The PDK used here is IHP SG13G2 with a modified .lib file: the timing, capacitance and power values were changed, while the .lef, .gds and wire RC files are unchanged. All results below are for the modified .lib, and differ from what the original PDK gives.

<file path="src/rtl/control_unit.sv">
// Multi-cycle fetch/decode/execute sequencer for the ProtoCore 8-bit datapath.
// Drives every datapath control and runs the instruction and data RAM req/ack handshakes.
`timescale 1ns/1ps

module control_unit #(
  parameter int                  PC_WIDTH = 8,
  parameter logic [PC_WIDTH-1:0] RESET_PC = '0
) (
  input  logic                clk,
  input  logic                rst,
  input  logic                pause_req,
  output logic [PC_WIDTH-1:0] imem_addr,
  output logic                imem_req,
  input  logic                imem_ack,
  input  logic [15:0]         imem_data,
  output logic                dmem_req,
  output logic                dmem_we,
  output logic [7:0]          dmem_addr,
  output logic [7:0]          dmem_wdata,
  input  logic                dmem_ack,
  output logic                write_alu,
  output logic                write_en,
  output logic                is_load,
  output logic                imm_flag,
  output logic                cpu_paused,
  output logic [2:0]          alu_opcode,
  output logic [3:0]          write_addr,
  output logic [3:0]          ra_addr,
  output logic [3:0]          rb_addr,
  output logic [7:0]          imm_data,
  input  logic [7:0]          read_a,
  input  logic [7:0]          read_b,
  input  logic                alu_zero,
  input  logic                alu_carry,
  output logic [PC_WIDTH-1:0] pc,
  output logic                halted
);

  typedef enum logic [2:0] {
    S_FETCH, S_DECODE, S_EXEC, S_MEM, S_PAUSED, S_HALT
  } state_e;

  typedef enum logic [3:0] {
    OP_LDI  = 4'h8,
    OP_LD   = 4'h9,
    OP_ST   = 4'hA,
    OP_JMP  = 4'hB,
    OP_JZ   = 4'hC,
    OP_JC   = 4'hD,
    OP_NOP  = 4'hE,
    OP_HALT = 4'hF
  } opcode_e;

  state_e              state_q, state_d;
  logic [PC_WIDTH-1:0] pc_q, pc_d;
  logic [15:0]         ir_q, ir_d;
  logic                z_q, z_d;
  logic                c_q, c_d;
  logic [3:0]          op;

  assign op         = ir_q[15:12];
  assign ra_addr    = ir_q[7:4];
  assign rb_addr    = ir_q[3:0];
  assign write_addr = ir_q[11:8];
  assign imm_data   = ir_q[7:0];
  assign alu_opcode = ir_q[14:12];
  assign imem_addr  = pc_q;
  assign pc         = pc_q;

  // Data bus is only driven while a transfer is in flight.
  assign dmem_addr  = (state_q == S_MEM) ? read_a : 8'h00;
  assign dmem_wdata = (state_q == S_MEM) ? read_b : 8'h00;

  // NOTE: sequential state uses non-blocking assignments so every register samples
  // pre-edge values; blocking here would make update order depend on statement order.
  always_ff @(posedge clk or posedge rst) begin
    if (rst) begin
      state_q <= S_FETCH;
      pc_q    <= RESET_PC;
      ir_q    <= 16'hE000;
      z_q     <= 1'b0;
      c_q     <= 1'b0;
    end else begin
      state_q <= state_d;
      pc_q    <= pc_d;
      ir_q    <= ir_d;
      z_q     <= z_d;
      c_q     <= c_d;
    end
  end

  // NOTE: every output of this block gets a default first; a path that skipped an
  // assignment would otherwise infer a latch.
  always_comb begin
    state_d    = state_q;
    pc_d       = pc_q;
    ir_d       = ir_q;
    z_d        = z_q;
    c_d        = c_q;
    imem_req   = 1'b0;
    dmem_req   = 1'b0;
    dmem_we    = 1'b0;
    write_en   = 1'b0;
    write_alu  = 1'b0;
    is_load    = 1'b0;
    imm_flag   = 1'b0;
    cpu_paused = 1'b0;
    halted     = 1'b0;

    unique case (state_q)
      S_FETCH: begin
        if (pause_req) begin
          state_d = S_PAUSED;
        end else begin
          imem_req = 1'b1;
          if (imem_ack) begin
            ir_d    = imem_data;
            pc_d    = pc_q + PC_WIDTH'(1);
            state_d = S_DECODE;
          end
        end
      end

      S_DECODE: state_d = S_EXEC;

      S_EXEC: begin
        state_d = S_FETCH;
        case (op)
          OP_LDI: begin
            write_en = 1'b1;
            imm_flag = 1'b1;
          end
          OP_LD, OP_ST: state_d = S_MEM;
          OP_JMP:       pc_d    = PC_WIDTH'(ir_q[7:0]);
          OP_JZ:        if (z_q) pc_d = PC_WIDTH'(ir_q[7:0]);
          OP_JC:        if (c_q) pc_d = PC_WIDTH'(ir_q[7:0]);
          OP_NOP:       ;
          OP_HALT:      state_d = S_HALT;
          default: begin
            // Opcodes 0x0-0x7: register-register ALU operation.
            write_en  = 1'b1;
            write_alu = 1'b1;
            z_d       = alu_zero;
            c_d       = alu_carry;
          end
        endcase
      end

      S_MEM: begin
        dmem_req = 1'b1;
        dmem_we  = (op == OP_ST);
        if (op == OP_LD) begin
          write_en = dmem_ack;
          is_load  = dmem_ack;
        end
        if (dmem_ack) state_d = S_FETCH;
      end

      S_PAUSED: begin
        cpu_paused = 1'b1;
        if (!pause_req) state_d = S_FETCH;
      end

      S_HALT: halted = 1'b1;

      default: state_d = S_FETCH;
    endcase
  end

endmodule

</file>
<file path="config.mk">
export PLATFORM = ihp-sg13g2
export DESIGN_NAME = control_unit
export DESIGN_NICKNAME = d
export VERILOG_FILES = /design/src/rtl/control_unit.sv
export SDC_FILE = /design/constraint.sdc
export NUM_CORES = 1
export LEC_CHECK = 0
export CAP_MARGIN = 15
export CORE_MARGIN = 20
export CORE_UTILIZATION = 26
export CTS_BUF_LIST = sg13g2_buf_8
export CTS_CLUSTER_DIAMETER = 120
export DETAILED_ROUTE_END_ITERATION = 7
export DONT_BUFFER_PORTS = 1
export LIB_FILES = /design/modified/sg13g2_stdcell_typ_1p20V_25C.lib
export SLEW_MARGIN = 5
export SYNTH_ARGS = -nofsm -noshare
export SYNTH_HDL_FRONTEND = slang
export SYNTH_SLANG_ARGS = --single-unit
</file>
<file path="constraint.sdc">
create_clock -name clk -period 1.31 [get_ports clk]
set_clock_uncertainty 0.05 [all_clocks]
set_input_delay 0.0655 -clock clk [delete_from_list [all_inputs] [get_ports clk]]
set_output_delay 0.0655 -clock clk [all_outputs]
set_load 0.02 [all_outputs]
</file>
<file path="ihp-sg13g2_excerpts/config.mk">
# From ihp-sg13g2/config.mk (excerpt)
# A value set with ?= is a default, which the design's own settings replace.
export DONT_USE_CELLS += \
sg13g2_lgcp_1 \
sg13g2_sighold \
sg13g2_slgcp_1 \
sg13g2_dfrbp_2
export MIN_ROUTING_LAYER    ?= Metal2
export MAX_ROUTING_LAYER    ?= Metal5
</file>
<file path="ihp-sg13g2_excerpts/tech.lef">
# From ihp-sg13g2/lef/sg13g2_tech.lef (excerpt)
LAYER Metal2
  TYPE ROUTING ;
  DIRECTION VERTICAL ;
  PITCH 0.48 ;
  WIDTH 0.20 ;
END Metal2
LAYER Metal3
  TYPE ROUTING ;
  DIRECTION HORIZONTAL ;
  PITCH 0.42 ;
  WIDTH 0.20 ;
END Metal3
LAYER Metal4
  TYPE ROUTING ;
  DIRECTION VERTICAL ;
  PITCH 0.48 ;
  WIDTH 0.20 ;
END Metal4
LAYER Metal5
  TYPE ROUTING ;
  DIRECTION HORIZONTAL ;
  PITCH 0.42 ;
  WIDTH 0.20 ;
END Metal5
# From ihp-sg13g2/lef/sg13g2_stdcell.lef (excerpt)
SITE CoreSite
  CLASS CORE ;
  SIZE 0.48 BY 3.78 ;
END CoreSite
</file>
<file path="ihp-sg13g2_excerpts/setRC.tcl">
# From ihp-sg13g2/setRC.tcl (excerpt)
# kohm/um and pF/um, for estimates until the routed wires are extracted.
set_layer_rc -layer Metal2 -resistance 2.53519E-03 -capacitance 1.69121E-04
set_layer_rc -layer Metal3 -resistance 1.54329E-03 -capacitance 1.82832E-04
set_layer_rc -layer Metal4 -resistance 6.31424E-04 -capacitance 1.66454E-04
set_layer_rc -layer Metal5 -resistance 6.84051E-04 -capacitance 8.57431E-05
set_wire_rc -signal -resistance 2.07259E-03 -capacitance 1.73072E-04
set_wire_rc -clock -resistance 2.48603E-03 -capacitance 1.44812E-04
</file>
<file path="ihp-sg13g2_excerpts/modified/cells.lib">
/* modified .lib: these are not the original PDK's values */
/* An excerpt, not the whole library; the values are the modified ones that the flow read. It holds,
   for a selection of cell families, the type with the most total area after synthesis of run 1.
   Some cells of the worst setup path after layout of run 1 are included. Delay tables are given for
   some arcs of that path, cut to the rows and columns near its slews and loads. The other tables
   are samples, cut to their first index points. Everything else is left out. */
/* /design/modified/sg13g2_stdcell_typ_1p20V_25C.lib (modified) */
library (sg13g2_stdcell_typ_1p20V_25C) {
  delay_model : table_lookup;
  capacitive_load_unit (1,pf);
  leakage_power_unit : "1pW";
  time_unit : "1ns";
  voltage_unit : "1V";
  nom_voltage : 1.2;
  power_lut_template (POWER_7x7ds1) {
    variable_1 : input_transition_time;
    variable_2 : total_output_net_capacitance;
  }
  lu_table_template (TIMING_DELAY_7x7ds1) {
    variable_1 : input_net_transition;
    variable_2 : total_output_net_capacitance;
  }
  power_lut_template (passive_POWER_7x1ds1) {
    variable_1 : input_transition_time;
  }
  cell (sg13g2_a21oi_1) {
    area : 9.072;
    cell_leakage_power : 153.399;
    pin (Y) {
      direction : "output";
      function : "!((A1*A2)+B1)";
      timing () {
        related_pin : "A1";
        timing_sense : negative_unate;
        timing_type : combinational;
        cell_rise (TIMING_DELAY_7x7ds1) {
          index_1 ("0.0186, 0.0966");
          index_2 ("0.001, 0.0234, 0.039");
          values ( \
            "0.045972, 0.175129, 0.263361", \
            "0.0711948, 0.206939, 0.295587" \
          );
        }
      }
    }
    pin (A1) {
      direction : "input";
      capacitance : 0.00316462;
      rise_capacitance : 0.00313522;
      fall_capacitance : 0.00319402;
    }
    pin (A2) {
      direction : "input";
      capacitance : 0.00320196;
      rise_capacitance : 0.00325061;
      fall_capacitance : 0.00315332;
    }
    pin (B1) {
      direction : "input";
      capacitance : 0.0030222;
      rise_capacitance : 0.00309624;
      fall_capacitance : 0.00294818;
    }
  }
  cell (sg13g2_and2_1) {
    area : 9.072;
    cell_leakage_power : 287.605;
    pin (X) {
      direction : "output";
      function : "(A*B)";
    }
    pin (A) {
      direction : "input";
      capacitance : 0.00211032;
      rise_capacitance : 0.00211183;
      fall_capacitance : 0.00210881;
    }
    pin (B) {
      direction : "input";
      capacitance : 0.00210498;
      rise_capacitance : 0.00214928;
      fall_capacitance : 0.00206067;
    }
  }
  cell (sg13g2_and2_2) {
    area : 10.8864;
    pin (X) {
      direction : "output";
      function : "(A*B)";
      timing () {
        related_pin : "A";
        timing_sense : positive_unate;
        timing_type : combinational;
        cell_rise (TIMING_DELAY_7x7ds1) {
          index_1 ("0.174, 0.3294");
          index_2 ("0.001, 0.0468");
          values ( \
            "0.223924, 0.34881", \
            "0.282796, 0.413633" \
          );
        }
      }
    }
    pin (A) {
      direction : "input";
      capacitance : 0.00210707;
      rise_capacitance : 0.00211039;
      fall_capacitance : 0.00210374;
    }
    pin (B) {
      direction : "input";
      capacitance : 0.00211917;
      rise_capacitance : 0.00216747;
      fall_capacitance : 0.00207087;
    }
  }
  cell (sg13g2_buf_1) {
    area : 7.2576;
    cell_leakage_power : 255.935;
    pin (X) {
      direction : "output";
      function : "A";
      timing () {
        related_pin : "A";
        timing_sense : positive_unate;
        timing_type : combinational;
        cell_fall (TIMING_DELAY_7x7ds1) {
          index_1 ("0.0186, 0.0966, 0.174");
          index_2 ("0.001, 0.0234");
          values ( \
            "0.0700887, 0.143495", \
            "0.11369, 0.189041", \
            "0.14021, 0.217407" \
          );
        }
      }
      internal_power () {
        related_pin : "A";
        rise_power (POWER_7x7ds1) {
          index_1 ("0.0186, 0.0966");
          index_2 ("0.001, 0.0234");
          values ( \
            "0.00628586, 0.00673686", \
            "0.00598735, 0.00635702" \
          );
        }
      }
    }
    pin (A) {
      direction : "input";
      capacitance : 0.0027387;
      rise_capacitance : 0.0027742;
      fall_capacitance : 0.0027032;
    }
  }
  cell (sg13g2_dfrbpq_1) {
    area : 48.9888;
    cell_leakage_power : 898.508;
    pin (Q) {
      direction : "output";
      function : "IQ";
    }
    pin (CLK) {
      direction : "input";
      capacitance : 0.00240962;
      rise_capacitance : 0.00258333;
      fall_capacitance : 0.00220696;
      internal_power () {
        rise_power (passive_POWER_7x1ds1) {
          index_1 ("0.0186, 0.0966, 0.174");
          values ( \
            "0.00751182, 0.00724914, 0.00726709" \
          );
        }
      }
    }
    pin (D) {
      direction : "input";
      capacitance : 0.00123507;
      rise_capacitance : 0.00122629;
      fall_capacitance : 0.00124386;
    }
    pin (RESET_B) {
      direction : "input";
      capacitance : 0.00442539;
      rise_capacitance : 0.00443403;
      fall_capacitance : 0.00441819;
    }
    ff (IQ,IQN) {
      clear : "RESET_B'";
      clocked_on : "CLK";
      next_state : "D";
    }
  }
  cell (sg13g2_dfrbpq_2) {
    area : 50.8032;
    pin (Q) {
      direction : "output";
      function : "IQ";
      timing () {
        related_pin : "CLK";
        timing_sense : non_unate;
        timing_type : rising_edge;
        cell_fall (TIMING_DELAY_7x7ds1) {
          index_1 ("0.0186, 0.0966, 0.174");
          index_2 ("0.001, 0.0468, 0.078");
          values ( \
            "0.173468, 0.238336, 0.274797", \
            "0.212548, 0.277341, 0.313842", \
            "0.238876, 0.303663, 0.340168" \
          );
        }
      }
    }
    pin (CLK) {
      direction : "input";
      capacitance : 0.00241778;
      rise_capacitance : 0.00259179;
      fall_capacitance : 0.00221477;
    }
    pin (D) {
      direction : "input";
      capacitance : 0.00123825;
      rise_capacitance : 0.0012296;
      fall_capacitance : 0.00124692;
    }
    pin (RESET_B) {
      direction : "input";
      capacitance : 0.00446373;
      rise_capacitance : 0.00447274;
      fall_capacitance : 0.00445622;
    }
    ff (IQ,IQN) {
      clear : "RESET_B'";
      clocked_on : "CLK";
      next_state : "D";
    }
  }
  cell (sg13g2_inv_1) {
    area : 5.4432;
    cell_leakage_power : 116.556;
    pin (Y) {
      direction : "output";
      function : "!(A)";
      timing () {
        related_pin : "A";
        timing_sense : negative_unate;
        timing_type : combinational;
        cell_rise (TIMING_DELAY_7x7ds1) {
          index_1 ("0.0186, 0.0966");
          index_2 ("0.001, 0.0234");
          values ( \
            "0.0213873, 0.0882928", \
            "0.0414267, 0.132474" \
          );
        }
      }
    }
    pin (A) {
      direction : "input";
      capacitance : 0.00237998;
      rise_capacitance : 0.00242294;
      fall_capacitance : 0.00233704;
    }
  }
  cell (sg13g2_mux2_1) {
    area : 18.144;
    cell_leakage_power : 583.823;
    pin (X) {
      direction : "output";
      function : "(!S*A0)+(S*A1)";
      timing () {
        related_pin : "A0";
        timing_sense : positive_unate;
        timing_type : combinational;
        cell_rise (TIMING_DELAY_7x7ds1) {
          index_1 ("0.0186, 0.0966, 0.174");
          index_2 ("0.001, 0.0234, 0.039");
          values ( \
            "0.093315, 0.176728, 0.229158", \
            "0.135262, 0.219067, 0.271612", \
            "0.163806, 0.248666, 0.30138" \
          );
        }
      }
      internal_power () {
        related_pin : "S";
        rise_power (POWER_7x7ds1) {
          index_1 ("0.0186, 0.0966");
          index_2 ("0.001, 0.0234, 0.039");
          values ( \
            "0.00816909, 0.00851163, 0.00853638", \
            "0.00808689, 0.00841206, 0.00846462" \
          );
        }
      }
    }
    pin (A0) {
      direction : "input";
      capacitance : 0.00328105;
      rise_capacitance : 0.00333115;
      fall_capacitance : 0.00323093;
    }
    pin (A1) {
      direction : "input";
      capacitance : 0.00340384;
      rise_capacitance : 0.00345374;
      fall_capacitance : 0.00335394;
    }
    pin (S) {
      direction : "input";
      capacitance : 0.00595937;
      rise_capacitance : 0.00601398;
      fall_capacitance : 0.00590476;
    }
  }
  cell (sg13g2_nand3_1) {
    area : 9.072;
    cell_leakage_power : 111.597;
    pin (Y) {
      direction : "output";
      function : "!(A*B*C)";
      timing () {
        related_pin : "A";
        timing_sense : negative_unate;
        timing_type : combinational;
        cell_fall (TIMING_DELAY_7x7ds1) {
          index_1 ("0.0186, 0.0966, 0.174");
          index_2 ("0.001, 0.0234, 0.039");
          values ( \
            "0.0535941, 0.219896, 0.333433", \
            "0.0846931, 0.264839, 0.379022", \
            "0.104473, 0.307841, 0.424284" \
          );
        }
      }
    }
    pin (A) {
      direction : "input";
      capacitance : 0.00264939;
      rise_capacitance : 0.00268248;
      fall_capacitance : 0.0026163;
    }
    pin (B) {
      direction : "input";
      capacitance : 0.00276873;
      rise_capacitance : 0.00286572;
      fall_capacitance : 0.00267174;
    }
    pin (C) {
      direction : "input";
      capacitance : 0.00274084;
      rise_capacitance : 0.00285223;
      fall_capacitance : 0.00262944;
    }
  }
  cell (sg13g2_nor2_1) {
    area : 7.2576;
    cell_leakage_power : 213.113;
    pin (Y) {
      direction : "output";
      function : "!(A+B)";
    }
    pin (A) {
      direction : "input";
      capacitance : 0.00370963;
      rise_capacitance : 0.00367486;
      fall_capacitance : 0.0037444;
    }
    pin (B) {
      direction : "input";
      capacitance : 0.00356125;
      rise_capacitance : 0.00365118;
      fall_capacitance : 0.00347131;
    }
  }
  cell (sg13g2_nor4_2) {
    area : 21.7728;
    pin (Y) {
      direction : "output";
      function : "!(A+B+C+D)";
      timing () {
        related_pin : "B";
        timing_sense : negative_unate;
        timing_type : combinational;
        cell_rise (TIMING_DELAY_7x7ds1) {
          index_1 ("0.0186, 0.0966, 0.174");
          index_2 ("0.001, 0.0468, 0.078");
          values ( \
            "0.144707, 0.518444, 0.769383", \
            "0.17921, 0.554755, 0.806196", \
            "0.201666, 0.583633, 0.835606" \
          );
        }
      }
    }
    pin (A) {
      direction : "input";
      capacitance : 0.00702583;
      rise_capacitance : 0.00694467;
      fall_capacitance : 0.00710699;
    }
    pin (B) {
      direction : "input";
      capacitance : 0.00697494;
      rise_capacitance : 0.00695377;
      fall_capacitance : 0.00699609;
    }
    pin (C) {
      direction : "input";
      capacitance : 0.00691991;
      rise_capacitance : 0.00695418;
      fall_capacitance : 0.00688564;
    }
    pin (D) {
      direction : "input";
      capacitance : 0.00675144;
      rise_capacitance : 0.00697679;
      fall_capacitance : 0.0065261;
    }
  }
  cell (sg13g2_o21ai_1) {
    area : 9.072;
    cell_leakage_power : 305.202;
    pin (Y) {
      direction : "output";
      function : "!((A1+A2)*B1)";
      timing () {
        related_pin : "A1";
        timing_sense : negative_unate;
        timing_type : combinational;
        cell_rise (TIMING_DELAY_7x7ds1) {
          index_1 ("0.0186, 0.0966, 0.174");
          index_2 ("0.001, 0.0234, 0.039");
          values ( \
            "0.0955833, 0.319787, 0.473307", \
            "0.136348, 0.366126, 0.520051", \
            "0.162854, 0.405784, 0.560273" \
          );
        }
      }
    }
    pin (A1) {
      direction : "input";
      capacitance : 0.00323669;
      rise_capacitance : 0.00332561;
      fall_capacitance : 0.00314776;
    }
    pin (A2) {
      direction : "input";
      capacitance : 0.00320698;
      rise_capacitance : 0.00338644;
      fall_capacitance : 0.00302751;
    }
    pin (B1) {
      direction : "input";
      capacitance : 0.00308124;
      rise_capacitance : 0.00316764;
      fall_capacitance : 0.00299485;
    }
  }
  cell (sg13g2_or2_1) {
    area : 9.072;
    cell_leakage_power : 276.897;
    pin (X) {
      direction : "output";
      function : "(A+B)";
      timing () {
        related_pin : "A";
        timing_sense : positive_unate;
        timing_type : combinational;
        cell_rise (TIMING_DELAY_7x7ds1) {
          index_1 ("0.0186, 0.0966, 0.174");
          index_2 ("0.001, 0.0234");
          values ( \
            "0.059185, 0.128458", \
            "0.0982069, 0.168029", \
            "0.123372, 0.194107" \
          );
        }
      }
    }
    pin (A) {
      direction : "input";
      capacitance : 0.00283906;
      rise_capacitance : 0.00282819;
      fall_capacitance : 0.00284992;
    }
    pin (B) {
      direction : "input";
      capacitance : 0.00264169;
      rise_capacitance : 0.0027013;
      fall_capacitance : 0.00258206;
    }
  }
  cell (sg13g2_xor2_1) {
    area : 14.5152;
    cell_leakage_power : 229.173;
    pin (X) {
      direction : "output";
      function : "(A^B)";
      timing () {
        related_pin : "A";
        timing_sense : non_unate;
        timing_type : combinational;
        cell_rise (TIMING_DELAY_7x7ds1) {
          index_1 ("0.0186, 0.0966");
          index_2 ("0.001, 0.0234, 0.039");
          values ( \
            "0.0599007, 0.19448, 0.286654", \
            "0.0890864, 0.228242, 0.320716" \
          );
        }
      }
    }
    pin (A) {
      direction : "input";
      capacitance : 0.00459622;
      rise_capacitance : 0.00465092;
      fall_capacitance : 0.0045415;
    }
    pin (B) {
      direction : "input";
      capacitance : 0.00410849;
      rise_capacitance : 0.00417342;
      fall_capacitance : 0.00404356;
    }
  }
}
</file>
(results with the modified .lib)
## Yosys cells after proc, flatten, opt, wreduce, memory -nomap -nowiden

Index checks and enable logic that the tools add are counted.

| storage, ports and cells | value |
|---|---|
| latch bits | 0 |
| memories kept | 0 |
| memory bits (writable) | 0 |
| ROM bits | 0 |
| flip-flop bits (word level) | 29 |
| word-level logic and storage cells | 67 |
| input port bits | 39 |
| output and inout bits | 64 |

| cells by class | value |
|---|---|
| bitwise logic cells | 3 |
| shifts and indexed selects | 0 |
| divide/modulo/power cells | 0 |
| reduce and logical (&&, ||, !) cells | 9 |
| mux-type cells | 28 |
| order comparisons | 0 |
| eq/ne operators | 21 |
| add/subtract/negate cells | 1 |
| multipliers | 0 |

Operators with widths:

| cell | count |
|---|---|
| 8-bit 2-to-1 mux | 6 |
| 4-bit == test, second input constant | 8 |
| 8-bit case mux with 3 select lines | 1 |
| 3-bit case mux with 6 select lines | 1 |
| 8-bit case mux with 2 select lines | 1 |
| 1-bit 2-to-1 mux | 13 |
| 3-bit 2-to-1 mux | 4 |
| 3-bit != test, second input constant | 3 |
| 8-bit by 1-bit adder with 8-bit output, second input constant | 1 |
| 2-bit != test, second input constant | 4 |
| 8-bit OR reduction | 1 |
| 7-bit OR reduction | 1 |
| 3-bit by 2-bit == test with 1-bit output, second input constant | 2 |
| 3-bit == test, second input constant | 2 |
| 3-bit case mux with 2 select lines | 1 |
| 6-bit AND reduction | 1 |
| 4-bit by 2-bit != test with 1-bit output, second input constant | 1 |
| 4-bit AND reduction | 1 |
| 3-bit by 1-bit == test with 1-bit output, second input constant | 1 |
| 3-bit logical NOT | 1 |
| 1-bit NOT | 3 |
| 3-bit AND reduction | 1 |
| 1-bit case mux with 2 select lines | 1 |
| 2-bit AND reduction | 1 |
| other kinds (2) | 2 |

## Longest topological paths before layout

Gate-level depths: netlist of run 1.

| logic depth | value |
|---|---|
| depth after elaboration | 4 |
| mapped depth | 6 |
| depth with buffers taken out | 5 |

## Worst setup path after synthesis of run 1

OpenSTA, ideal clock, no wires.

| path | value |
|---|---|
| kind | register to register |
| start | register state_q[0] |
| end | register ir_q[1] |
| library setup time | 129 ps |
| period minus slack after synthesis | 1625 ps |
| arrival time | 1446 ps |
| cell stages (with the launch flop) | 6 |
| data required time | 1131 ps |
| slack | -315 ps |
| path buffers | 2 |
| cells stage by stage | dfrbpq_1 -> nor4_2 -> and2_1 -> buf_2 -> buf_8 -> mux2_1 |

| between the ends | value |
|---|---|
| longest elaborated chain between the ends | 2 |

RTL lines:

| what | RTL line | RTL |
|---|---|---|
| from (decl) | 54 | `state_e state_q, state_d;` |
| from (signal assigned) | 84 | `state_q <= state_d;` |
| 3-bit logical NOT | 110 | `unique case (state_q)` |
| 3-bit AND reduction (no source line) | - |  |
| to (signal assigned) | 86 | `ir_q <= ir_d;` |
| to (decl) | 56 | `logic [15:0] ir_q, ir_d;` |

No other way between the ends.
A chain may end at the register's enable or synchronous reset.

## Worst setup path after layout of run 1

| path | value |
|---|---|
| start | register state_q[2] |
| end | register pc_q[2] (netlist: imem_addr[2]) |

| between the ends | value |
|---|---|
| longest elaborated chain between the ends | 3 |
| elaborated cells between the ends (all ways) | 10 |
| classes of those cells | eq/ne (6); mux (1); reduce/logical (3) |

RTL lines:

| what | RTL line | RTL |
|---|---|---|
| 3-bit by 2-bit == test with 1-bit output or 3-bit logical NOT (tied branches) | 110 |  |
| 4-bit by 2-bit != test with 1-bit output (no source line) (tied with other cells) | - |  |
| 6-bit AND reduction (no source line) | - |  |
| to (signal assigned) | 85 | `pc_q <= pc_d;` |
| to (decl) | 55 | `logic [PC_WIDTH-1:0] pc_q, pc_d;` |

Several ways; a longest one is shown, not always the timed one.

## Use of the excerpt's cells after synthesis of run 1

Instances and area:

| library cell | count | total area (um2) |
|---|---|---|
| dfrbpq_1 | 29 | 1420.7 |
| mux2_1 | 14 | 254.0 |
| buf_1 | 34 | 246.8 |
| and2_1 | 20 | 181.4 |
| o21ai_1 | 12 | 108.9 |
| nand3_1 | 11 | 99.8 |
| nor2_1 | 12 | 87.1 |
| a21oi_1 | 7 | 63.5 |
| inv_1 | 7 | 38.1 |
| or2_1 | 3 | 27.2 |
| nor4_2 | 1 | 21.8 |
| xor2_1 | 1 | 14.5 |
| other types (14) | 37 | 371.9 |
| total | 188 | 2935.7 |

## Cell delays on the worst setup path of the routed design of run 1

Loads are pin plus wire capacitance. Wire resistance can move a delay away from a plain table lookup.

| start of the path | value |
|---|---|
| kind | register to register |
| clock arrival at the launching flip-flop | 0.2476 ns |

Arc by arc:

| library cell | timing arc | edge in and out | input wire delay (ns) | input slew (ns) | fanout | load capacitance (pF) | cell delay (ns) |
|---|---|---|---|---|---|---|---|
| dfrbpq_2 | CLK -> Q | rise -> fall | 0.0000 | 0.0349 | 3 | 0.0121 | 0.1973 |
| buf_1 | A -> X | fall -> fall | 0.0001 | 0.0332 | 1 | 0.0080 | 0.1013 |
| nor4_2 | B -> Y | fall -> rise | 0.0001 | 0.0453 | 4 | 0.0119 | 0.2457 |
| and2_2 | A -> X | rise -> rise | 0.0001 | 0.2200 | 6 | 0.0446 | 0.3617 |
| nand3_1 | A -> Y | rise -> fall | 0.0003 | 0.1691 | 2 | 0.0084 | 0.1701 |
| nand3_1 | B -> Y | fall -> rise | 0.0001 | 0.1559 | 1 | 0.0039 | 0.0986 |
| nand3_1 | A -> Y | rise -> fall | 0.0000 | 0.0801 | 1 | 0.0035 | 0.0982 |

| at the end point | value |
|---|---|
| arrival time | 1.5213 ns |
| data required time | 1.3708 ns |
| slack | -0.1504 ns |

(results with the modified .lib)
==> flow_metrics.py, run 1 <==
metrics = {
    "placed_design": {
        "portBuffers": 0,
        "dpl_worst_slack_ns": -0.142,
        "gp_congestion": 0.520,
        "place_hpwl_um": 5730,
    },
    "routing": {
        "via_count": 1347,
        "drtIter0Drc": 51,
        "drt-wirelength-per-cell_um": 30.7,
        "ant_nets": 0,
        "drcViolationCount": 0,
        "viasPerCell": 5.81,
        "first_pass_iters": 4,
        "routed_wl_um": 7110,
    },
    "pwr": {
        "internal_power_uw": 2300,
        "p_per_area_nw_per_um2": 950,
        "power_frac_seq_pct": 45.4,
        "peakVddDrop_uv": 10800,
        "switchingPower_uw": 1340,
        "switching_share_pct": 36.9,
        "pwr-share-clk_pct": 23.1,
        "total_power_uw": 3640,
        "comb_power_share_pct": 31.5,
        "power.leakage_uw": 0.840,
    },
    "timing": {
        "finalMaxSlewViolations": 0,
        "hold_viol": 0,
        "finalCriticalPeriod_ns": 1.46,
        "relSlewSlack_pct": 86.5,
        "timing.hold.ws_ns": 0.0345,
        "finalSetupViolCount": 36,
        "fmax_ghz": 0.685,
        "worst_slew_pin_slew_ns": 0.337,
        "worst_slack_ns": -0.150,
        "rsz0062_at_grt": "true",
        "period_share_pct": 111,
        "drv_fanout": 0,
        "finalSetupTns_ns": -3.19,
    },
    "setup_path": {
        "max_stage_delay_ns": 0.36,
        "critPathRequiredTime_ns": 1.37,
        "cpMaxStageDelayCell": "and2_2",
        "start_kind": "flop",
        "crit_chain": "buf_1 > nor4_2 > and2_2 > nand3_1 > nand3_1 > nand3_1",
        "cp_num_buf_inv": 1,
        "cpMostUsedCell": "nand3_1",
        "cp_data_arrival_time_ns": 1.52,
        "cp-end-kind": "flop",
        "path_delay_family": "simple AND/OR/NAND/NOR gates",
        "worst-setup-path-type": "reg -> reg",
        "crit_path_max_fanout": 6,
    },
    "global_route": {
        "grt_usage_pct": 4.46,
        "grt_start_max_net_pins": 9,
        "antenna_found_initial": 0,
        "grt_pass1_vias": 1324,
        "overflow": 0,
        "grt_pass1_wl_um": 10100,
    },
    "floorplan": {
        "start_util_pct": 27.1,
        "die_area_um2": 21400,
        "io_pins": 103,
        "tap_cells": 0,
        "core-area_um2": 10800,
        "die_w_um": 146,
        "die_h_um": 146,
        "rows": 27,
    },
    "min_path": {
        "hold_class": "in -> reg",
    },
    "outcome": {
        "status": "finished with violations",
        "failed_checks": "setup timing",
    },
    "final_layout": {
        "final_util_pct": 35.4,
        "drive_gt1_share_pct": 27.2,
        "final_nets": 266,
        "nFillCells": 705,
        "n_antenna_cell": 0,
        "seqCellArea_um2": 1430,
        "syn_to_final_growth_pct": 30.5,
        "multiInputGateArea_um2": 1280,
    },
    "synthesis": {
        "ys_seq_area_share_pct": 48.4,
        "syn-cell-area_um2": 2940,
        "yosysWarningCount": 1,
        "synth_cell_types": 26,
        "syn_nets": 227,
        "syn_avg_cell_area_um2": 15.6,
        "synthCells": 188,
        "ys_seq_elements": 29,
    },
    "cts": {
        "clkTransAtPathRegs_ns": 0.03,
        "cts_root_buf": "buf_8",
        "cts_buffers": 9,
        "clk_path_buf_depth": 2,
        "clk_latency_ns": 0.25,
        "htreeDepth": 3,
        "cts.sinks": 29,
        "cts_tree": "done",
    },
    "flow_run": {
        "maxCapViolations": 0,
    },
}
[final timing paths]
| path | to | from | cells past startpoint | slack (ns) |
|---|---|---|---|---|
| min | state_q[0]$_DFFE_PP0P_ | imem_ack | 3 | 0.03 |
| max | imem_addr[2]$_DFFE_PP0P_ | state_q[2]$_DFFE_PP0P_ | 6 | -0.15 |
| max in group asynchronous | ir_q[3]$_DFFE_PP0P_ | rst | 2 | 0.75 |
| max reg2reg | imem_addr[2]$_DFFE_PP0P_ | state_q[2]$_DFFE_PP0P_ | 6 | -0.15 |
| min in group asynchronous | ir_q[10]$_DFFE_PP0P_ | rst | 1 | 0.06 |
| min reg2reg | c_q$_DFFE_PP0P_ | c_q$_DFFE_PP0P_ | 1 | 0.30 |
[Yosys cell counts (all sizes together)]
cell type / n / area, µm²
nor2: 12 / 87.1
a21oi: 7 / 63.5
nand3: 11 / 99.8
dfrbpq: 29 / 1420
mux2: 14 / 254
a21o: 2 / 25.4
nand2b: 6 / 54.4
nand3b: 2 / 25.4
nor3: 4 / 36.3
nand4: 2 / 21.8
a221oi: 1 / 14.5
or2: 3 / 27.2
or3: 1 / 12.7
buf: 37 / 288
nor4: 2 / 32.7
a22oi: 1 / 10.8
inv: 7 / 38.1
nand2: 11 / 79.8
xor2: 1 / 14.5
o21ai: 12 / 109
and2: 20 / 181
and4: 2 / 29.0
nor2b: 1 / 9.07
[worst min-delay path, delay by kind of cell]
| kind | cells | cell delay (ns) |
|---|---|---|
| buf+inv | 1 | 0.12 |
| simple gates | 2 | 0.08 |
[metal layers]
metal / GRT usage [%] / vias up / wire [µm]
Metal5: 0 / - / 0
Metal4: 0.0647 / 0 / 198
Metal3: 6.43 / 35 / 2820
Metal2: 12.1 / 606 / 4100
Metal1: - / 706 / -
[power by group through the flow]
stage          clock [µW]  sequential (µW)  combinational [µW]
2_1_floorplan           0             1480                1000
3_3_place_gp            0             1670                 952
3_5_place_dp            0             1670                 969
4_1_cts               857             1670                1080
5_1_grt               895             1710                1250
6_report              842             1650                1150
[stage by stage]
stage,instances,area [µm²]
finish,232,3830
global route,232,3830
CTS,230,3690
detailed placement,188,2980
global placement,188,2980
floorplan,188,2980
[sequential cells by signal, summed over array words and instances (netlist names)]
signal	flops
ir_q	16
imem_addr	8
state_q	3
c_q	1
z_q	1
[layout by cell type (no fill, tap or decap), types with 3 or more instances in the layout]
| cell type | netlist | final |
|---|---|---|
| nand2b_1 | 6 | 4 |
| or2_1 | 3 | 3 |
| o21ai_1 | 12 | 12 |
| a21oi_1 | 7 | 5 |
| nand2_1 | 11 | 8 |
| nor2_1 | 12 | 10 |
| buf_8 | 1 | 19 |
| mux2_1 | 14 | 14 |
| buf_2 | 2 | 7 |
| nand2_2 | 0 | 3 |
| and2_2 | 0 | 19 |
| dfrbpq_1 | 29 | 26 |
| dfrbpq_2 | 0 | 3 |
| dlygate4sd3_1 | 0 | 20 |
| inv_1 | 7 | 14 |
| nand3_1 | 11 | 11 |
| buf_1 | 34 | 27 |
[what timing repair did]
action | in CTS | in global routing
gates resized for setup | 31 | 20
hold buffers | 20 | 0
setup endpoints to repair | 43 | 49
setup buffers | 6 | 3
endpoints found under the hold margin | 20 | 0
pin swaps | 25 | 15
[logic make-up (layout without fill, tap and decap cells)]
| kind of cell | Yosys count | count (layout) | share of synthesized area, % |
|---|---|---|---|
| buffers and inverters | 44 | 88 | 11.1 |
| DFF | 29 | 29 | 48.4 |
| xor gates and xnor gates | 1 | 1 | 0.494 |
| muxes | 14 | 14 | 8.65 |
| and+or+nand+nor | 77 | 77 | 23.7 |
| AOI/OAI and AO/OA | 23 | 23 | 7.60 |
[layout make-up]
| type | count | share of cell area [%] |
|---|---|---|
| timing repair buffer | 65 | 21.8 |
| clock buffer | 9 | 5.54 |
| multi-input combinational | 115 | 33.4 |
| sequential | 29 | 37.2 |
| inverter | 7 | 0.994 |
| clock inverter | 7 | 0.994 |
(Power assumes the default switching activity.)
==> run 2: changes to the inputs <==
CORE_ASPECT_RATIO = 0.75   (was unset)
(results with the modified .lib)
==> flow_metrics.py, run 2 (synthesized netlist as in run 1, its figures left out) <==
metrics = {
    "timing": {
        "finalCriticalPeriod_ns": 1.51,
        "hold_viol": 0,
        "worst_slew_pin_slew_ns": 0.371,
        "period_share_pct": 116,
        "relSlewSlack_pct": 85.2,
        "drv_fanout": 0,
        "worst_slack_ns": -0.203,
        "rsz0062_at_grt": "true",
        "finalSetupTns_ns": -6.06,
        "timing.hold.ws_ns": 0.0194,
        "finalMaxSlewViolations": 0,
        "finalSetupViolCount": 51,
        "fmax_ghz": 0.661,
    },
    "cts": {
        "cts_buffers": 9,
        "clk_path_buf_depth": 2,
        "clkTransAtPathRegs_ns": 0.04,
        "clk_latency_ns": 0.25,
        "cts_tree": "done",
        "cts.sinks": 29,
        "htreeDepth": 3,
        "cts_root_buf": "buf_8",
    },
    "floorplan": {
        "die_w_um": 163,
        "io_pins": 103,
        "die_area_um2": 21500,
        "die_h_um": 132,
        "rows": 23,
        "tap_cells": 0,
        "start_util_pct": 27.6,
        "core-area_um2": 10600,
    },
    "placed_design": {
        "gp_congestion": 0.516,
        "place_hpwl_um": 5930,
        "place_area_um2": 2980,
        "portBuffers": 0,
    },
    "min_path": {
        "min_to": "ir_q[13]$_DFFE_PP1P_",
        "hold_class": "in -> reg",
        "min-delay-start": "imem_ack",
        "hold_depth": 3,
    },
    "final_layout": {
        "drive_gt1_share_pct": 28.3,
        "regMostFlops": "ir_q",
        "syn_to_final_growth_pct": 34.0,
        "largest_reg_flops": 16,
        "multiInputGateArea_um2": 1300,
        "mostFrequentLayoutCells": "29 x buf_1, 26 x dfrbpq_1, 20 x buf_8, 20 x dlygate4sd3_1, 17 x and2_2",
        "final_common_cell": "buf_1",
        "n_antenna_cell": 0,
        "final_nets": 271,
        "nFillCells": 666,
        "fin_area_um2": 3930,
        "seqCellArea_um2": 1430,
    },
    "pwr": {
        "power_frac_seq_pct": 44.2,
        "peakVddDrop_uv": 9440,
        "switchingPower_uw": 1400,
        "switching_share_pct": 37.2,
        "comb_power_share_pct": 33.6,
        "total_power_uw": 3760,
        "internal_power_uw": 2360,
        "power.leakage_uw": 0.822,
        "pwr-share-clk_pct": 22.3,
        "p_per_area_nw_per_um2": 956,
    },
    "outcome": {
        "status": "finished with violations",
        "failed_checks": "setup timing",
    },
    "global_route": {
        "antenna_found_initial": 0,
        "grt_pass1_wl_um": 11000,
        "grt_start_max_net_pins": 9,
        "overflow": 0,
        "grt_usage_pct": 4.75,
        "grt_pass1_vias": 1468,
    },
    "setup_path": {
        "start_kind": "flop",
        "critPathRequiredTime_ns": 1.38,
        "cp_data_arrival_time_ns": 1.58,
        "r2r_end": "ir_q[10]$_DFFE_PP0P_",
        "crit_path_start": "state_q[2]$_DFFE_PP0P_",
        "r2r-start": "state_q[2]$_DFFE_PP0P_",
        "cp-end-kind": "flop",
        "reg2reg_slack_ns": -0.20,
        "crit_path_max_fanout": 7,
        "worst-setup-path-type": "reg -> reg",
        "reg2regPathDepth": 5,
    },
    "routing": {
        "routed_wl_um": 7510,
        "drtIter0Drc": 72,
        "viasPerCell": 5.73,
        "drcViolationCount": 0,
        "metal2_length_um": 4150,
        "dr_wl_metal4_um": 48,
        "ant_nets": 0,
        "drt-wirelength-per-cell_um": 31.7,
        "first_pass_iters": 4,
        "route.metal3.wl_um": 3310,
        "via_count": 1357,
    },
    "flow_run": {
        "maxCapViolations": 0,
    },
}
-- run 2: changes by cell type in the layout (fill, tap and decap cells not counted), sizes merged --
cell and delta:
buf +5
-- run 2: final cells by class --
class                      count  area share, %
clock buffer                   9           5.40
clock inverter                 7          0.969
timing repair buffer          70           23.5
sequential                    29           36.3
multi-input combinational    115           32.9
inverter                       7          0.969
-- run 2: critical path, stage by stage (launching register included) --
cell and delay, ns:
dfrbpq_2 0.20, buf_1 0.13, nor4_2 0.26, and2_2 0.37, buf_8 0.18, mux2_1 0.20
-- run 2: routing by layer --
layer | share of wire (%) | track usage, %
Metal5 | 0 | 0
Metal4 | 0.64 | 0
Metal3 | 44 | 7.84
Metal2 | 55 | 11.6
-- run 2: power by group through the flow --
stage | Clock, µW | Sequential (µW) | Combinational, µW
6_report | 839 | 1660 | 1260
5_1_grt | 893 | 1720 | 1370
4_1_cts | 854 | 1670 | 1210
3_5_place_dp | 0 | 1680 | 984
3_3_place_gp | 0 | 1670 | 966
2_1_floorplan | 0 | 1480 | 1000
-- run 2: worst max-delay path by stage --
stage,end,cells after the start
final,ir_q[10]$_DFFE_PP0P_,5
after global routing,imm_flag,8
after CTS,write_en,8
after detailed placement,ir_q[0]$_DFFE_PP0P_,4
after global placement,dmem_wdata[5],6
after floorplan,imem_addr[7]$_DFFE_PP0P_,6
-- run 2: through the flow --
step	util (%)	setup WS, ns	cells
3_3_place_gp	28.0	-0.0909	188
6_report	37.0	-0.203	237
5_1_grt	37.0	-0.298	237
4_1_cts	36.3	-0.212	237
2_1_floorplan	-	-0.273	188
3_5_place_dp	28.0	-0.0766	188
-- run 2: what timing repair did --
item / CTS / global route
setup endpoints to repair: 49 / 53
gates cloned: 0 / 0
endpoints found under the hold margin: 20 / 0
setup buffers: 13 / 1
hold buffers: 20 / 0
resized for setup: 46 / 11
pin swaps: 29 / 14
==> run 3: changes to the inputs <==
CORE_MARGIN = 24   (was 20)
CORE_UTILIZATION = 45   (was 26)
(results with the modified .lib)
==> flow_metrics.py, run 3 (synthesized netlist as in run 1, its figures left out) <==
metrics = {
    "floorplan": {
        "tap_cells": 0,
        "die_h_um": 118,
        "start_util_pct": 49.1,
        "die_w_um": 141,
        "die_area_um2": 16700,
        "core-area_um2": 5980,
        "io_pins": 103,
        "rows": 17,
    },
    "timing": {
        "fmax_ghz": 0.653,
        "relSlewSlack_pct": 84.4,
        "hold_viol": 0,
        "drv_fanout": 0,
        "finalSetupViolCount": 50,
        "finalSetupTns_ns": -6.71,
        "period_share_pct": 117,
        "worst_slew_pin_slew_ns": 0.391,
        "finalMaxSlewViolations": 0,
        "worst_slack_ns": -0.220,
        "finalCriticalPeriod_ns": 1.53,
        "rsz0062_at_grt": "true",
    },
    "setup_path": {
        "start_kind": "flop",
        "cp-end-kind": "flop",
        "reg2reg_slack_ns": -0.22,
        "r2r-start": "state_q[2]$_DFFE_PP0P_",
        "critPathRequiredTime_ns": 1.38,
        "cp_data_arrival_time_ns": 1.60,
        "crit_path_max_fanout": 8,
        "worst-setup-path-type": "reg -> reg",
        "r2r_end": "imem_addr[0]$_DFFE_PP0P_",
        "reg2regPathDepth": 8,
    },
    "min_path": {
        "min-delay-start": "imem_ack",
        "hold_depth": 4,
        "hold_class": "in -> reg",
        "min_to": "imem_addr[1]$_DFFE_PP0P_",
    },
    "placed_design": {
        "portBuffers": 0,
        "place_hpwl_um": 5820,
        "place_area_um2": 2980,
        "gp_congestion": 0.529,
    },
    "routing": {
        "route.metal3.wl_um": 3150,
        "ant_nets": 0,
        "via_count": 1432,
        "drtIter0Drc": 87,
        "drt-wirelength-per-cell_um": 31.9,
        "dr_wl_metal4_um": 81,
        "drcViolationCount": 0,
        "viasPerCell": 5.97,
        "metal2_length_um": 4430,
        "first_pass_iters": 4,
        "routed_wl_um": 7660,
    },
    "final_layout": {
        "n_antenna_cell": 0,
        "drive_gt1_share_pct": 30.4,
        "regMostFlops": "ir_q",
        "fin_area_um2": 3950,
        "mostFrequentLayoutCells": "27 x dfrbpq_1, 27 x buf_1, 21 x buf_8, 21 x dlygate4sd3_1, 19 x and2_2",
        "final_nets": 274,
        "largest_reg_flops": 16,
        "syn_to_final_growth_pct": 34.7,
    },
    "pwr": {
        "p_per_area_nw_per_um2": 943,
        "peakVddDrop_uv": 6520,
        "power.leakage_uw": 0.309,
        "total_power_uw": 3730,
    },
    "global_route": {
        "antenna_found_initial": 0,
        "grt_pass1_wl_um": 11300,
        "grt_usage_pct": 6.40,
        "grt_start_max_net_pins": 9,
        "grt_pass1_vias": 1480,
        "overflow": 0,
    },
    "cts": {
        "clkTransAtPathRegs_ns": 0.03,
        "cts_tree": "done",
        "clk_path_buf_depth": 2,
        "htreeDepth": 3,
        "cts.sinks": 29,
        "cts_buffers": 9,
        "clk_latency_ns": 0.25,
        "cts_root_buf": "buf_8",
    },
    "flow_run": {
        "maxCapViolations": 0,
    },
    "outcome": {
        "failed_checks": "setup timing",
        "status": "finished with violations",
    },
}
-- run 3: cell count changes in the layout (fill, tap and decap cells not counted), sizes merged --
cell	previous run	this run
buf	59	61
dlygate4sd3	20	21
-- run 3: metrics by stage --
| step | util [%] | setup slack [ns] | hold slack, ns | instances |
|---|---|---|---|---|
| 3_3_place_gp | 49.8 | -0.116 | 0.138 | 190 |
| 2_1_floorplan | - | -0.273 | 0.119 | 188 |
| 6_report | 66.1 | -0.220 | 0.0522 | 240 |
| 5_1_grt | 66.1 | -0.339 | 0.0638 | 240 |
| 4_1_cts | 63.4 | -0.230 | 0.0402 | 235 |
| 3_5_place_dp | 49.8 | -0.194 | 0.141 | 190 |
-- run 3: timing repair --
item / 4_1_cts / 5_1_grt
hold buffers: 21 / 0
pin swaps: 32 / 13
endpoints found under the hold margin: 21 / 0
setup buffers: 19 / 7
gates resized for setup: 42 / 21
setup endpoints to repair: 45 / 51
gates cloned: 0 / 0
-- run 3: power breakdown --
part | internal (µW) | switching (µW)
combinational | 567 | 665
sequential | 1210 | 452
clock | 564 | 274
-- run 3: how the worst max path moves through the flow --
stage	from	end	slack [ns]
floorplan	state_q[1]$_DFFE_PP0P_	imem_addr[7]$_DFFE_PP0P_	-0.27
global placement	state_q[1]$_DFFE_PP0P_	ir_q[4]$_DFFE_PP0P_	-0.12
detailed placement	state_q[1]$_DFFE_PP0P_	imem_addr[7]$_DFFE_PP0P_	-0.19
CTS	state_q[2]$_DFFE_PP0P_	imem_addr[7]$_DFFE_PP0P_	-0.23
global route	state_q[2]$_DFFE_PP0P_	imem_addr[7]$_DFFE_PP0P_	-0.34
finish	state_q[2]$_DFFE_PP0P_	imem_addr[0]$_DFFE_PP0P_	-0.22
-- run 3: critical path: stages (launching register included) --
cell and delay [ns]:
dfrbpq_2 0.20, buf_8 0.10, nand2b_2 0.14, buf_2 0.14, buf_2 0.12, or3_1 0.21
a21o_2 0.21, o21ai_1 0.16, nor2_1 0.07
-- run 3: area by class of cell --
type                    count  area (µm²)
flip-flops and latches     29        1420
repair buffers             73         945
inverters                   7        38.1
fillers                   291        2030
multi-input cells         115        1300
clock inverters             7        38.1
clock buffers               9         212
-- run 3: per-layer routing --
metal	track usage [%]	part of all wire, %	up-vias
Metal1	-	-	727
Metal2	16.6	58	685
Metal3	9.72	41	20
Metal4	0	1.1	0
Metal5	0	0	-
